**config.mk**
```make
export PLATFORM = ihp-sg13g2
export DESIGN_NAME = vga_timing_gen
export DESIGN_NICKNAME = d
export VERILOG_FILES = /design/src/rtl/vga_timing_gen.sv
export SDC_FILE = /design/constraint.sdc
export NUM_CORES = 1
export LEC_CHECK = 0
export BUFFER_PORTS_ARGS = -buffer_cell sg13g2_buf_4
export CORE_MARGIN = 20
export CORE_UTILIZATION = 47
export DETAILED_ROUTE_END_ITERATION = 10
export PLACE_DENSITY = 0.82
export SYNTH_ARGS = -nofsm -noshare
export SYNTH_HDL_FRONTEND = slang
export SYNTH_SLANG_ARGS = --single-unit
export TNS_END_PERCENT = 50
```
**constraint.sdc**
```tcl
create_clock -name clk -period 1.6 [get_ports clk]
set_input_delay 0.08 -clock clk [delete_from_list [all_inputs] [get_ports clk]]
set_output_delay 0.08 -clock clk [all_outputs]
set_load 0.01 [all_outputs]
```
**src/rtl/vga_timing_gen.sv**
```systemverilog
// Raster timing generator for the text-mode renderer.
// Counters, undelayed coordinates/strobes and a delayed sync/blank line.
module vga_timing_gen #(
    parameter int H_ACTIVE   = 640,
    parameter int H_FP       = 16,
    parameter int H_SYNC     = 96,
    parameter int H_BP       = 48,
    parameter int V_ACTIVE   = 480,
    parameter int V_FP       = 10,
    parameter int V_SYNC     = 2,
    parameter int V_BP       = 33,
    parameter int HS_POL     = 0,
    parameter int VS_POL     = 0,
    parameter int PIPE_DELAY = 2
) (
    input  logic       clk,
    input  logic       rst,
    input  logic       pix_en,
    output logic [9:0] posx,
    output logic [8:0] posy,
    output logic       active,
    output logic       hsync,
    output logic       vsync,
    output logic       blank,
    output logic       line_start,
    output logic       frame_start,
    output logic [7:0] frame_cnt
);

    localparam int H_TOTAL = H_ACTIVE + H_FP + H_SYNC + H_BP;
    localparam int V_TOTAL = V_ACTIVE + V_FP + V_SYNC + V_BP;

    // Comparisons are done one bit wider so a 1024 boundary still fits.
    localparam logic [10:0] H_ACT = 11'(H_ACTIVE);
    localparam logic [10:0] HS_LO = 11'(H_ACTIVE + H_FP);
    localparam logic [10:0] HS_HI = 11'(H_ACTIVE + H_FP + H_SYNC);
    localparam logic [10:0] V_ACT = 11'(V_ACTIVE);
    localparam logic [10:0] VS_LO = 11'(V_ACTIVE + V_FP);
    localparam logic [10:0] VS_HI = 11'(V_ACTIVE + V_FP + V_SYNC);
    localparam logic [9:0]  H_LAST = 10'(H_TOTAL - 1);
    localparam logic [9:0]  V_LAST = 10'(V_TOTAL - 1);
    localparam logic        HS_A = (HS_POL != 0);
    localparam logic        VS_A = (VS_POL != 0);

    generate
        if (H_TOTAL > 1024 || V_TOTAL > 1024 || V_ACTIVE > 512 ||
            PIPE_DELAY < 0 || PIPE_DELAY > 7) begin : g_bad_cfg
            $error("vga_timing_gen: illegal timing parameters");
        end
    endgenerate

    logic [9:0]  r_h_cnt;
    logic [9:0]  r_v_cnt;
    logic [7:0]  r_frame_cnt;
    logic [10:0] w_h11;
    logic [10:0] w_v11;
    logic        w_active_h;
    logic        w_active_v;
    logic        w_active;
    logic        w_hs_raw;
    logic        w_vs_raw;
    logic        w_hs_del;
    logic        w_vs_del;
    logic        w_bl_del;
    logic        w_line_start;

    // Horizontal/vertical position and frame counter, advancing on pix_en.
    always_ff @(posedge clk or posedge rst) begin
        if (rst) begin
            r_h_cnt     <= '0;
            r_v_cnt     <= '0;
            r_frame_cnt <= '0;
        end else if (pix_en) begin
            if (r_h_cnt == H_LAST) begin
                r_h_cnt <= '0;
                if (r_v_cnt == V_LAST) begin
                    r_v_cnt     <= '0;
                    r_frame_cnt <= r_frame_cnt + 8'd1;
                end else begin
                    r_v_cnt <= r_v_cnt + 10'd1;
                end
            end else begin
                r_h_cnt <= r_h_cnt + 10'd1;
            end
        end
    end

    // Undelayed decode of the current raster position.
    always_comb begin
        w_h11      = {1'b0, r_h_cnt};
        w_v11      = {1'b0, r_v_cnt};
        w_active_h = (w_h11 < H_ACT);
        w_active_v = (w_v11 < V_ACT);
        w_active   = w_active_h & w_active_v;
        w_hs_raw   = (w_h11 >= HS_LO) && (w_h11 < HS_HI);
        w_vs_raw   = (w_v11 >= VS_LO) && (w_v11 < VS_HI);
        // Strobes are suppressed while reset is held.
        w_line_start = pix_en & ~rst & (r_h_cnt == 10'd0);
    end

    generate
        if (PIPE_DELAY == 0) begin : g_nodelay
            assign w_hs_del = w_hs_raw;
            assign w_vs_del = w_vs_raw;
            assign w_bl_del = ~w_active;
        end else begin : g_delay
            logic [PIPE_DELAY-1:0] r_hs_pipe;
            logic [PIPE_DELAY-1:0] r_vs_pipe;
            logic [PIPE_DELAY-1:0] r_bl_pipe;

            // Shift sync/blank toward the renderer's RGB output timing.
            always_ff @(posedge clk or posedge rst) begin
                if (rst) begin
                    r_hs_pipe <= '0;
                    r_vs_pipe <= '0;
                    r_bl_pipe <= '1;
                end else if (pix_en) begin
                    r_hs_pipe[0] <= w_hs_raw;
                    r_vs_pipe[0] <= w_vs_raw;
                    r_bl_pipe[0] <= ~w_active;
                    for (int i = 1; i < PIPE_DELAY; i++) begin
                        r_hs_pipe[i] <= r_hs_pipe[i-1];
                        r_vs_pipe[i] <= r_vs_pipe[i-1];
                        r_bl_pipe[i] <= r_bl_pipe[i-1];
                    end
                end
            end

            assign w_hs_del = r_hs_pipe[PIPE_DELAY-1];
            assign w_vs_del = r_vs_pipe[PIPE_DELAY-1];
            assign w_bl_del = r_bl_pipe[PIPE_DELAY-1];
        end
    endgenerate

    // Output mapping; reset forces the deasserted state even with no delay.
    always_comb begin
        posx        = w_active_h ? r_h_cnt : 10'd0;
        posy        = w_active_v ? r_v_cnt[8:0] : 9'd0;
        active      = w_active;
        hsync       = (w_hs_del & ~rst) ? HS_A : ~HS_A;
        vsync       = (w_vs_del & ~rst) ? VS_A : ~VS_A;
        blank       = w_bl_del | rst;
        line_start  = w_line_start;
        frame_start = w_line_start & (r_v_cnt == 10'd0);
        frame_cnt   = r_frame_cnt;
    end

endmodule

```
### Word-level counts from Yosys, hierarchy flattened

Index checks and enable logic that the tools add are counted.
W data, S select, Z words.

| storage, ports and cells | value |
|---|---|
| register bits | 34 |
| bits in latches | 0 |
| memory bits (writable) | 0 |
| ROM bits | 0 |
| output and inout port bits | 33 |
| word-level logic and storage cells | 38 |
| memories kept | 0 |

| operators by class | value |
|---|---|
| add/sub/neg operators | 3 |
| multipliers | 0 |
| divide/modulo/power cells | 0 |
| $lt $le $gt $ge | 6 |
| equality and inequality tests | 2 |
| shifts and indexed selects | 0 |
| muxes and demuxes | 6 |
| bitwise gates (word level) | 9 |
| reductions and logical operators | 6 |

Operators by type and width:

| operator | count |
|---|---|
| $mux W10 | 3 |
| $add A10 B1 Y10 const B | 2 |
| $eq A10 B10 Y1 const B | 2 |
| $logic_not A10 Y1 | 2 |
| $lt A10 B10 Y1 const B | 2 |
| $lt A10 B9 Y1 const B | 2 |
| $ge A10 B10 Y1 const B | 1 |
| $ge A10 B9 Y1 const B | 1 |
| $mux W9 | 1 |
| $add A8 B1 Y8 const B | 1 |
| $and A1 B1 Y1 | 6 |
| $reduce_and A3 Y1 | 1 |
| $logic_and A1 B1 Y1 | 2 |
| $mux W1 | 2 |
| $not A1 Y1 | 2 |
| $reduce_and A2 Y1 | 1 |
| $or A1 B1 Y1 | 1 |

### Depth between registers and ports, before layout

Gate-level depths: netlist of run 1.

| depth | value |
|---|---|
| word-level depth | 4 |
| mapped depth | 7 |
| mapped depth without buffers | 4 |

### Least setup slack after synthesis of run 1

No wires, ideal clock.

| timing | value |
|---|---|
| path type | register -> register |
| start | reg r_h_cnt[0] |
| end | reg r_frame_cnt[5], in the netlist frame_cnt[5] |
| library setup time | 124 ps |
| arrival | 1058 ps |
| slack | 418 ps |
| cell stages (with the launch flop) | 7 |
| buffers on the path | 2 |
| path through | dfrbpq_1 > nand4_1 > buf_4 > or4_1 > buf_4 > nor4_2 > xor2_1 |

| on the way | value |
|---|---|
| cells in the longest elaborated chain, start to end | 2 |

RTL lines:

| element | RTL line | text |
|---|---|---|
| from (decl) | 52 | `logic [9:0] r_h_cnt;` |
| from (signal assigned) | 83 | `r_h_cnt <= r_h_cnt + 10'd1;` |
| $eq A10 B10 Y1 | 74 | `if (r_h_cnt == H_LAST) begin` |
| $reduce_and A3 Y1 (no line) | - |  |
| to (signal assigned) | 78 | `r_frame_cnt <= r_frame_cnt + 8'd1;` |
| to (decl) | 54 | `logic [7:0] r_frame_cnt;` |

Every way passes these cells.
A chain may end at the register's enable or synchronous reset.

### Worst setup path after layout of run 1

| timing | value |
|---|---|
| start | reg r_h_cnt[9] |
| end | reg r_v_cnt[8] |

| on the way | value |
|---|---|
| cells in the longest elaborated chain, start to end | 2 |

RTL lines:

| element | RTL line | text |
|---|---|---|
| $eq A10 B10 Y1 | 74 |  |
| $reduce_and A2 Y1 (no line) | - |  |
| to (signal assigned) | 80 | `r_v_cnt <= r_v_cnt + 10'd1;` |
| to (decl) | 53 | `logic [9:0] r_v_cnt;` |

Every way passes these cells.

==> flow_summary.yaml, run 1 <==
clocking:
  cts_made_buffers: 9
  cts_buffer_depth: 2
  htree_levels: 3
  postCtsHoldBufs: 0
  worstSkewPairLatency_ps: 220
  ctsResizeCount: 0
  clk_pin_slew_ps: 40
  postCtsSetupRepairBufs: 0
  root_buffer: "buf_4"
  tritoncts: "done"
  cts_sinks: 34
sta:
  hold_violations: 0
  drv_fanout: 0
  skew_ps: 5.324
  max_slew_margin_pct: 87.14
  hold_ws_ps: 125.2
  rsz0062_at_grt: "no"
  fmax_ghz: 0.7056
  fin_crit_ps: 1417
  setup_violations: 0
  tightest_slew_ps: 322.4
  slew_viol_final: 0
  finalSetupTns_ps: 0
  period_share_pct: 88.58
critical_path:
  worstSetupPathType: "register to register"
  cp-end-kind: "register"
  worstSetupStartpointType: "register"
  cp.required_ps: 1700
  worstRegToRegCells: 5
  crit_fanout: 8
  worstPathArrival_ps: 1520
final_layout:
  final_util_pct: 60.29
  synthToLayoutAreaGrowth_pct: 21.04
  antenna_cells: 0
  drive_above_1_share_pct: 20.83
  final_net_count: 239
route:
  wl_metal2_um: 3092
  first_pass_iters: 4
  wl_um: 5770
  antenna_left: 0
  wl_metal3_um: 2501
  wl_metal4_um: 176
  remaining_drc_errors: 0
  dr.first_iter.drc_count: 65
  via_count: 1458
  wl_per_cell_um: 24.04
  viasPerCell: 6.075
global_route:
  grt_max_degree: 9
  track_usage_pct: 5.512
  antenna_found_initial: 0
  grt_pass1_vias: 1544
  grt_pass1_wl_um: 9460
  grt.overflow.total: 0
die:
  start_util_pct: 49.81
  die_h_um: 123.8
  core_um2: 6630
  die_w_um: 123.8
  fp-row-count: 21
  fp.dieArea_um2: 15330
  nWellTaps: 0
  boundaryPins: 36
worst_hold_path:
  hold_class: "input port to register"
  holdPathStages: 3
placed_design:
  place_congestion: 0.4901
  dp_hpwl_um: 4507
  portBuffers: 35
synthesis:
  yosys_warnings: 1
  ys_ff_latch: 34
  synth_fp_nets: 185
  syn-cell-area_um2: 3302
  synth.distinct_cells: 28
  postSynthAreaPerCell_um2: 18.14
  ys_seq_area_share_pct: 50.44
  synthCells: 182
power:
  peakVddDrop_v: 0.003586
  powerDensity_nw_per_um2: 567.2
  seqPwrFrac_pct: 62.1
  swShare_pct: 23.42
  p_switching_uw: 530.9
  combPwrFrac_pct: 19.4
  clockPowerShare_pct: 18.5
  internal-power_mw: 1.736
  p_leak_nw: 187.1
outcome:
  status: "complete, no violations"
flow_run:
  drv_cap: 0
## power by group through the flow
stage	clock [mW]	sequential (mW)	combinational [mW]
after floorplan	0	1.39	0.280
after global placement	0	1.42	0.437
after detailed placement	0	1.42	0.441
after CTS	0.430	1.41	0.444
after global routing	0.463	1.42	0.488
final	0.419	1.41	0.440
## layer usage
metal   global-route usage (%)  vias to the layer above  part of all wire [%]
Metal2                   14.59                      656                    54
Metal1                       -                      779                     -
Metal5                       0                        -                     0
Metal4                       0                        0                   3.1
Metal3                   8.271                       23                    43
## synthesized netlist by cell type (all sizes together)
library cell / number / area [um2]
dfrbpq: 34 / 1666
and2: 21 / 190.5
nor4: 15 / 228.6
xnor2: 12 / 174.2
nand2: 10 / 72.58
xor2: 10 / 145.2
inv: 9 / 48.99
nand3: 9 / 81.65
buf: 8 / 92.53
nor2: 8 / 58.06
mux2: 7 / 127.0
nor3: 7 / 63.50
o21ai: 7 / 63.50
nand4: 6 / 65.32
and4: 3 / 43.55
or2: 3 / 27.22
a21o: 2 / 25.40
a21oi: 2 / 18.14
a22oi: 2 / 21.70
and3: 2 / 25.40
or4: 2 / 29.03
nand3b: 1 / 12.70
nor2b: 1 / 9.072
or3: 1 / 12.70
## flip-flops by register name (all words and copies together), names as in the netlist
signal	cells
g_delay.r_vs_pipe	2
r_v_cnt	10
g_delay.r_bl_pipe	2
g_delay.r_hs_pipe	2
r_h_cnt	10
frame_cnt	8
## critical path, cell delays in order, from the launching register on
cell and delay [ps]:
dfrbpq_1 280, nand3b_1 250, or4_1 330, buf_1 160
nor4_2 160, xor2_1 120
## logic make-up (layout without fill, tap and decap cells)
group / Yosys count / count (layout) / share of synthesized area, %
flops: 34 / 34 / 50.44
compound gates: 13 / 13 / 3.899
simple gates: 89 / 89 / 27.86
mux: 7 / 7 / 3.846
buf+inv: 17 / 75 / 4.286
xor+xnor: 22 / 22 / 9.671
## layout make-up
cell class,count,area [um2]
fillers,352,2633
flip-flops and latches,34,1666
multi-input cells,131,1495
repair buffers,51,624.2
clock buffers,9,130.6
inverters,9,48.99
clock inverters,6,32.66
## path summary, 6_finish.rpt
kind                                               start                                to  slack, ps
worst max-delay path              r_h_cnt[9]$_DFFE_PP0P_            r_v_cnt[8]$_DFFE_PP0P_        180
worst max register to register    r_h_cnt[9]$_DFFE_PP0P_            r_v_cnt[8]$_DFFE_PP0P_        180
min in group asynchronous                            rst            r_h_cnt[0]$_DFFE_PP0P_        170
worst min-delay path                              pix_en  g_delay.r_hs_pipe[0]$_DFFE_PP0P_        130
worst min register to register  frame_cnt[7]$_DFFE_PP0P_          frame_cnt[7]$_DFFE_PP0P_        280
max in group asynchronous                            rst          frame_cnt[7]$_DFFE_PP0P_        970
## placed cells by master (no fill, tap or decap), drive strengths merged, types with 6 or more instances in the layout
cell type  netlist  final
buf              8     60
dfrbpq          34     34
and2            21     21
inv              9     15
nor4            15     15
xnor2           12     12
nand2           10     10
xor2            10     10
nand3            9      9
nor2             8      8
mux2             7      7
o21ai            7      7
nor3             7      7
nand4            6      6
## per-stage QoR
stage	total power [mW]	area, um2	setup WS, ps	instances
floorplan	1.667	3302	418.1	182
global placement	1.855	3834	253.6	225
detailed placement	1.863	3834	224.2	225
CTS	2.282	3997	209.0	240
global route	2.372	3997	86.46	240
finish	2.267	3997	182.8	240
(Power assumes the default switching activity.)
==> run 2, diff against run 1 <==
- CORE_ASPECT_RATIO: unset -> 0.9
- CORE_UTILIZATION: 47 -> 40
- PLACE_DENSITY: 0.82 -> 0.73
==> run 2 against run 1 <==
Compared with the run above:
- die area grew 12%
- first-iteration DRC count shrank 12%
- routed wire length grew 7.7%
- clock power grew 4%
- critical endpoint unchanged
- sequential power is essentially flat
- combinational power grew 2%
==> flow_summary.yaml, run 2 (same netlist as run 1, synthesis figures left out) <==
critical_path:
  crit_fanout: 8
  slowest_stage: "or4_1"
  worstPathArrival_ps: 1490
  crit_chain: "nand3b_1 > or4_1 > buf_1 > nor4_2 > xor2_1"
  worstSetupStartpointType: "register"
  timing.critical_path.buf_inv: 1
  cp.required_ps: 1710
  cp-end-kind: "register"
  crit_family: "simple AND/OR/NAND/NOR gates"
  max_stage_delay_ps: 330
  worstSetupPathType: "register to register"
global_route:
  track_usage_pct: 5.386
  grt_pass1_vias: 1516
  grt.overflow.total: 0
  grt_max_degree: 9
  use_metal4_pct: 0
  antenna_found_initial: 0
  groute.layer.metal3.usage_pct: 8.213
  grt_busiest_layer: "Metal2"
  grt_util_metal2_pct: 13.99
  grt_pass1_wl_um: 9928
clocking:
  clk_pin_slew_ps: 40
  cts_made_buffers: 9
  htree_levels: 3
  root_buffer: "buf_4"
  postCtsHoldBufs: 0
  worstSkewPairLatency_ps: 230
  cts_buffer_depth: 2
  ctsResizeCount: 0
  tritoncts: "done"
  cts_sinks: 34
  postCtsSetupRepairBufs: 0
final_layout:
  nFillCells: 449
  synthToLayoutAreaGrowth_pct: 21.04
  final_net_count: 239
  final_common_cell: "buf_4"
  drive_above_1_share_pct: 20.83
  antenna_cells: 0
  layout_common_cells: "buf_4, dfrbpq_1, and2_1, buf_1, inv_1"
sta:
  max_slew_margin_pct: 87.63
  slew_viol_final: 0
  period_share_pct: 86.36
  skew_ps: 6.766
  fin_crit_ps: 1382
  fmax_ghz: 0.7237
  tightest_slew_ps: 310.1
  setup_violations: 0
  finalSetupTns_ps: 0
  rsz0062_at_grt: "no"
  hold_violations: 0
  drv_fanout: 0
placed_design:
  place_congestion: 0.4776
  portBuffers: 35
  dp_hpwl_um: 4730
power:
  combPwrFrac_pct: 19.5
  clockPowerShare_pct: 19.0
  internal-power_mw: 1.735
  peakVddDrop_v: 0.003769
  p_switching_uw: 555.5
  p_total_mw: 2.291
  powerDensity_nw_per_um2: 573.2
  swShare_pct: 24.25
  seqPwrFrac_pct: 61.5
  p_leak_nw: 272.6
die:
  fp.dieArea_um2: 17130
  die_w_um: 135.8
  fp-row-count: 22
  die_h_um: 126.2
  boundaryPins: 36
  core_um2: 7943
  start_util_pct: 41.57
  nWellTaps: 0
route:
  dr.first_iter.drc_count: 57
  wl_per_cell_um: 25.90
  remaining_drc_errors: 0
  first_pass_iters: 4
  antenna_left: 0
  wl_um: 6216
  via_count: 1476
  viasPerCell: 6.150
flow_run:
  drv_cap: 0
worst_hold_path:
  hold_class: "input port to register"
outcome:
  status: "complete, no violations"
-- run 2: tightest hold or removal path, cell delays in order --
cell and delay [ps]:
buf_4 70, inv_1 50, a21o_1 110
-- run 2: per-layer routing --
layer	wire length (um)	vias up
Metal2	3396	688
Metal1	-	774
Metal5	0	-
Metal4	40	2
Metal3	2777	12
-- run 2: layout make-up --
type	count	area (um2)	share of cell area [%]
clock inverter	6	32.66	0.8171
inverter	9	48.99	1.226
sequential	34	1666	41.67
timing repair buffer	51	624.2	15.62
multi-input combinational	131	1495	37.40
clock buffer	9	130.6	3.268
-- run 2: power groups by stage --
stage                     registers (mW)  logic, mW  clock network [mW]
after floorplan                     1.39      0.280                   0
after global placement              1.41      0.446                   0
after detailed placement            1.42      0.448                   0
after CTS                           1.41      0.454               0.445
after global routing                1.42      0.491               0.479
final                               1.41      0.447               0.435
-- run 2: path summary, 6_finish.rpt --
path                                                from                          endpoint  slack, ps  cells after the start
worst max-delay path              r_h_cnt[9]$_DFFE_PP0P_            r_v_cnt[8]$_DFFE_PP0P_        220                      5
worst min-delay path                              pix_en  g_delay.r_hs_pipe[0]$_DFFE_PP0P_        110                      3
worst max register to register    r_h_cnt[9]$_DFFE_PP0P_            r_v_cnt[8]$_DFFE_PP0P_        220                      5
worst min register to register  frame_cnt[7]$_DFFE_PP0P_          frame_cnt[7]$_DFFE_PP0P_        290                      1
max in group asynchronous                            rst            r_v_cnt[6]$_DFFE_PP0P_        960                      4
min in group asynchronous                            rst            r_h_cnt[9]$_DFFE_PP0P_        160                      2
-- run 2: stage by stage --
step	hold WS (ps)	setup WS [ps]	util, %	instances	area (um2)
final	111.5	218.3	50.32	240	3997
after global routing	109.4	110.3	50.32	240	3997
after CTS	99.68	225.3	50.32	240	3997
after detailed placement	277.8	248.2	48.26	225	3834
after global placement	277.6	285.3	48.26	225	3834
after floorplan	234.6	418.1	-	182	3302
==> run 3, diff against run 2 <==
- HOLD_SLACK_MARGIN: unset -> 0.15
==> run 3 against run 2 <==
Compared with the run above:
- final cell count up 0.83%
- global-route usage about the same
- sequential share of layout area is 0.34 points lower
- clock skew barely moved
- total power rose by 0.17%
- routed wire length increased by 0.43%
- sequential power hardly changed
- register-to-register slack about the same
- combinational power hardly changed
- non-clock buffer count up 2
==> flow_summary.yaml, run 3 (same netlist as run 1, synthesis figures left out) <==
outcome:
  status: "complete, no violations"
clocking:
  root_buffer: "buf_4"
  cts_sinks: 34
  cts_buffer_depth: 2
  ctsResizeCount: 0
  cts_made_buffers: 9
  tritoncts: "done"
  htree_levels: 3
  worstSkewPairLatency_ps: 230
  clk_pin_slew_ps: 40
final_layout:
  antenna_cells: 0
  synthToLayoutAreaGrowth_pct: 22.03
  final_common_cell: "buf_4"
  layout_common_cells: "buf_4, dfrbpq_1, and2_1, buf_1, inv_1"
  design_area_um2: 4030
  drive_above_1_share_pct: 20.66
  final_cells: 242
  final_net_count: 241
  final_util_pct: 50.73
die:
  die_w_um: 135.8
  boundaryPins: 36
  core_um2: 7943
  fp-row-count: 22
  start_util_pct: 41.57
  fp.dieArea_um2: 17130
  nWellTaps: 0
  die_h_um: 126.2
critical_path:
  crit_fanout: 8
  crit_chain: "nand3b_1 > or4_1 > buf_1 > nor4_2 > xor2_1"
  timing.critical_path.buf_inv: 1
  worstSetupStartpointType: "register"
  max_stage_delay_ps: 330
  cp.required_ps: 1710
  cp-end-kind: "register"
  worstPathArrival_ps: 1490
  slowest_stage: "or4_1"
  crit_family: "simple AND/OR/NAND/NOR gates"
  worstSetupPathType: "register to register"
placed_design:
  place_area_um2: 3834
  portBuffers: 35
  place_congestion: 0.4776
  dp_hpwl_um: 4730
  placedCellCount: 225
  place_ws_ps: 248.2
route:
  via_count: 1483
  antenna_left: 0
  viasPerCell: 6.128
  dr.first_iter.drc_count: 62
  remaining_drc_errors: 0
  first_pass_iters: 4
  wl_um: 6243
  wl_per_cell_um: 25.80
sta:
  setup_violations: 0
  skew_ps: 6.389
  max_slew_margin_pct: 87.33
  layout_setup_ws_ps: 220.5
  rsz0062_at_grt: "no"
  drv_fanout: 0
  slew_viol_final: 0
  fin_crit_ps: 1380
  hold_ws_ps: 286.7
  fmax_ghz: 0.7249
  period_share_pct: 86.22
  tightest_slew_ps: 317.6
  finalSetupTns_ps: 0
  hold_violations: 0
worst_hold_path:
  hold_class: "register to register"
global_route:
  antenna_found_initial: 0
  grt_pass1_wl_um: 9964
  grt_pass1_vias: 1521
  track_usage_pct: 5.404
  grt_max_degree: 9
  grt.overflow.total: 0
power:
  p_total_mw: 2.295
  peakVddDrop_v: 0.003771
  p_leak_nw: 271.4
  powerDensity_nw_per_um2: 569.5
flow_run:
  drv_cap: 0
[run 3: changes by cell type in the layout (fill, tap and decap cells not counted), sizes merged]
cell         previous run  this run
dlygate4sd3             0         2
[run 3: layer usage]
| metal | up-vias | wire, um | global-route usage, % |
|---|---|---|---|
| Metal1 | 777 | - | - |
| Metal2 | 692 | 3425 | 14.04 |
| Metal3 | 12 | 2773 | 8.235 |
| Metal4 | 2 | 43 | 0 |
| Metal5 | - | 0 | 0 |
[run 3: power breakdown]
part / total [mW] / internal, mW / switching [mW]
sequential: 1.41 / 1.30 / 0.108
combinational: 0.450 / 0.220 / 0.230
clock: 0.436 / 0.217 / 0.218
[run 3: cell type report]
| type | instances | area [um2] |
|---|---|---|
| Multi-Input combinational cell | 131 | 1495 |
| Clock buffer | 9 | 130.6 |
| Timing Repair Buffer | 53 | 656.8 |
| Inverter | 9 | 48.99 |
| Sequential cell | 34 | 1666 |
| Fill cell | 447 | 3914 |
| Clock inverter | 6 | 32.66 |
[run 3: worst paths after layout]
kind                                                from                  endpoint  slack [ps]  cells after the start
worst min register to register  frame_cnt[7]$_DFFE_PP0P_  frame_cnt[7]$_DFFE_PP0P_         290                      1
worst max register to register    r_h_cnt[9]$_DFFE_PP0P_    r_v_cnt[8]$_DFFE_PP0P_         220                      5
max in group asynchronous                            rst    r_v_cnt[6]$_DFFE_PP0P_         590                      5
min in group asynchronous                            rst    r_h_cnt[9]$_DFFE_PP0P_         530                      3
worst min-delay path            frame_cnt[7]$_DFFE_PP0P_  frame_cnt[7]$_DFFE_PP0P_         290                      1
worst max-delay path              r_h_cnt[9]$_DFFE_PP0P_    r_v_cnt[8]$_DFFE_PP0P_         220                      5
[run 3: repair_timing]
action,4_1_cts,5_1_grt
hold buffers,1,1
setup buffers,0,0
hold endpoints to repair,1,2
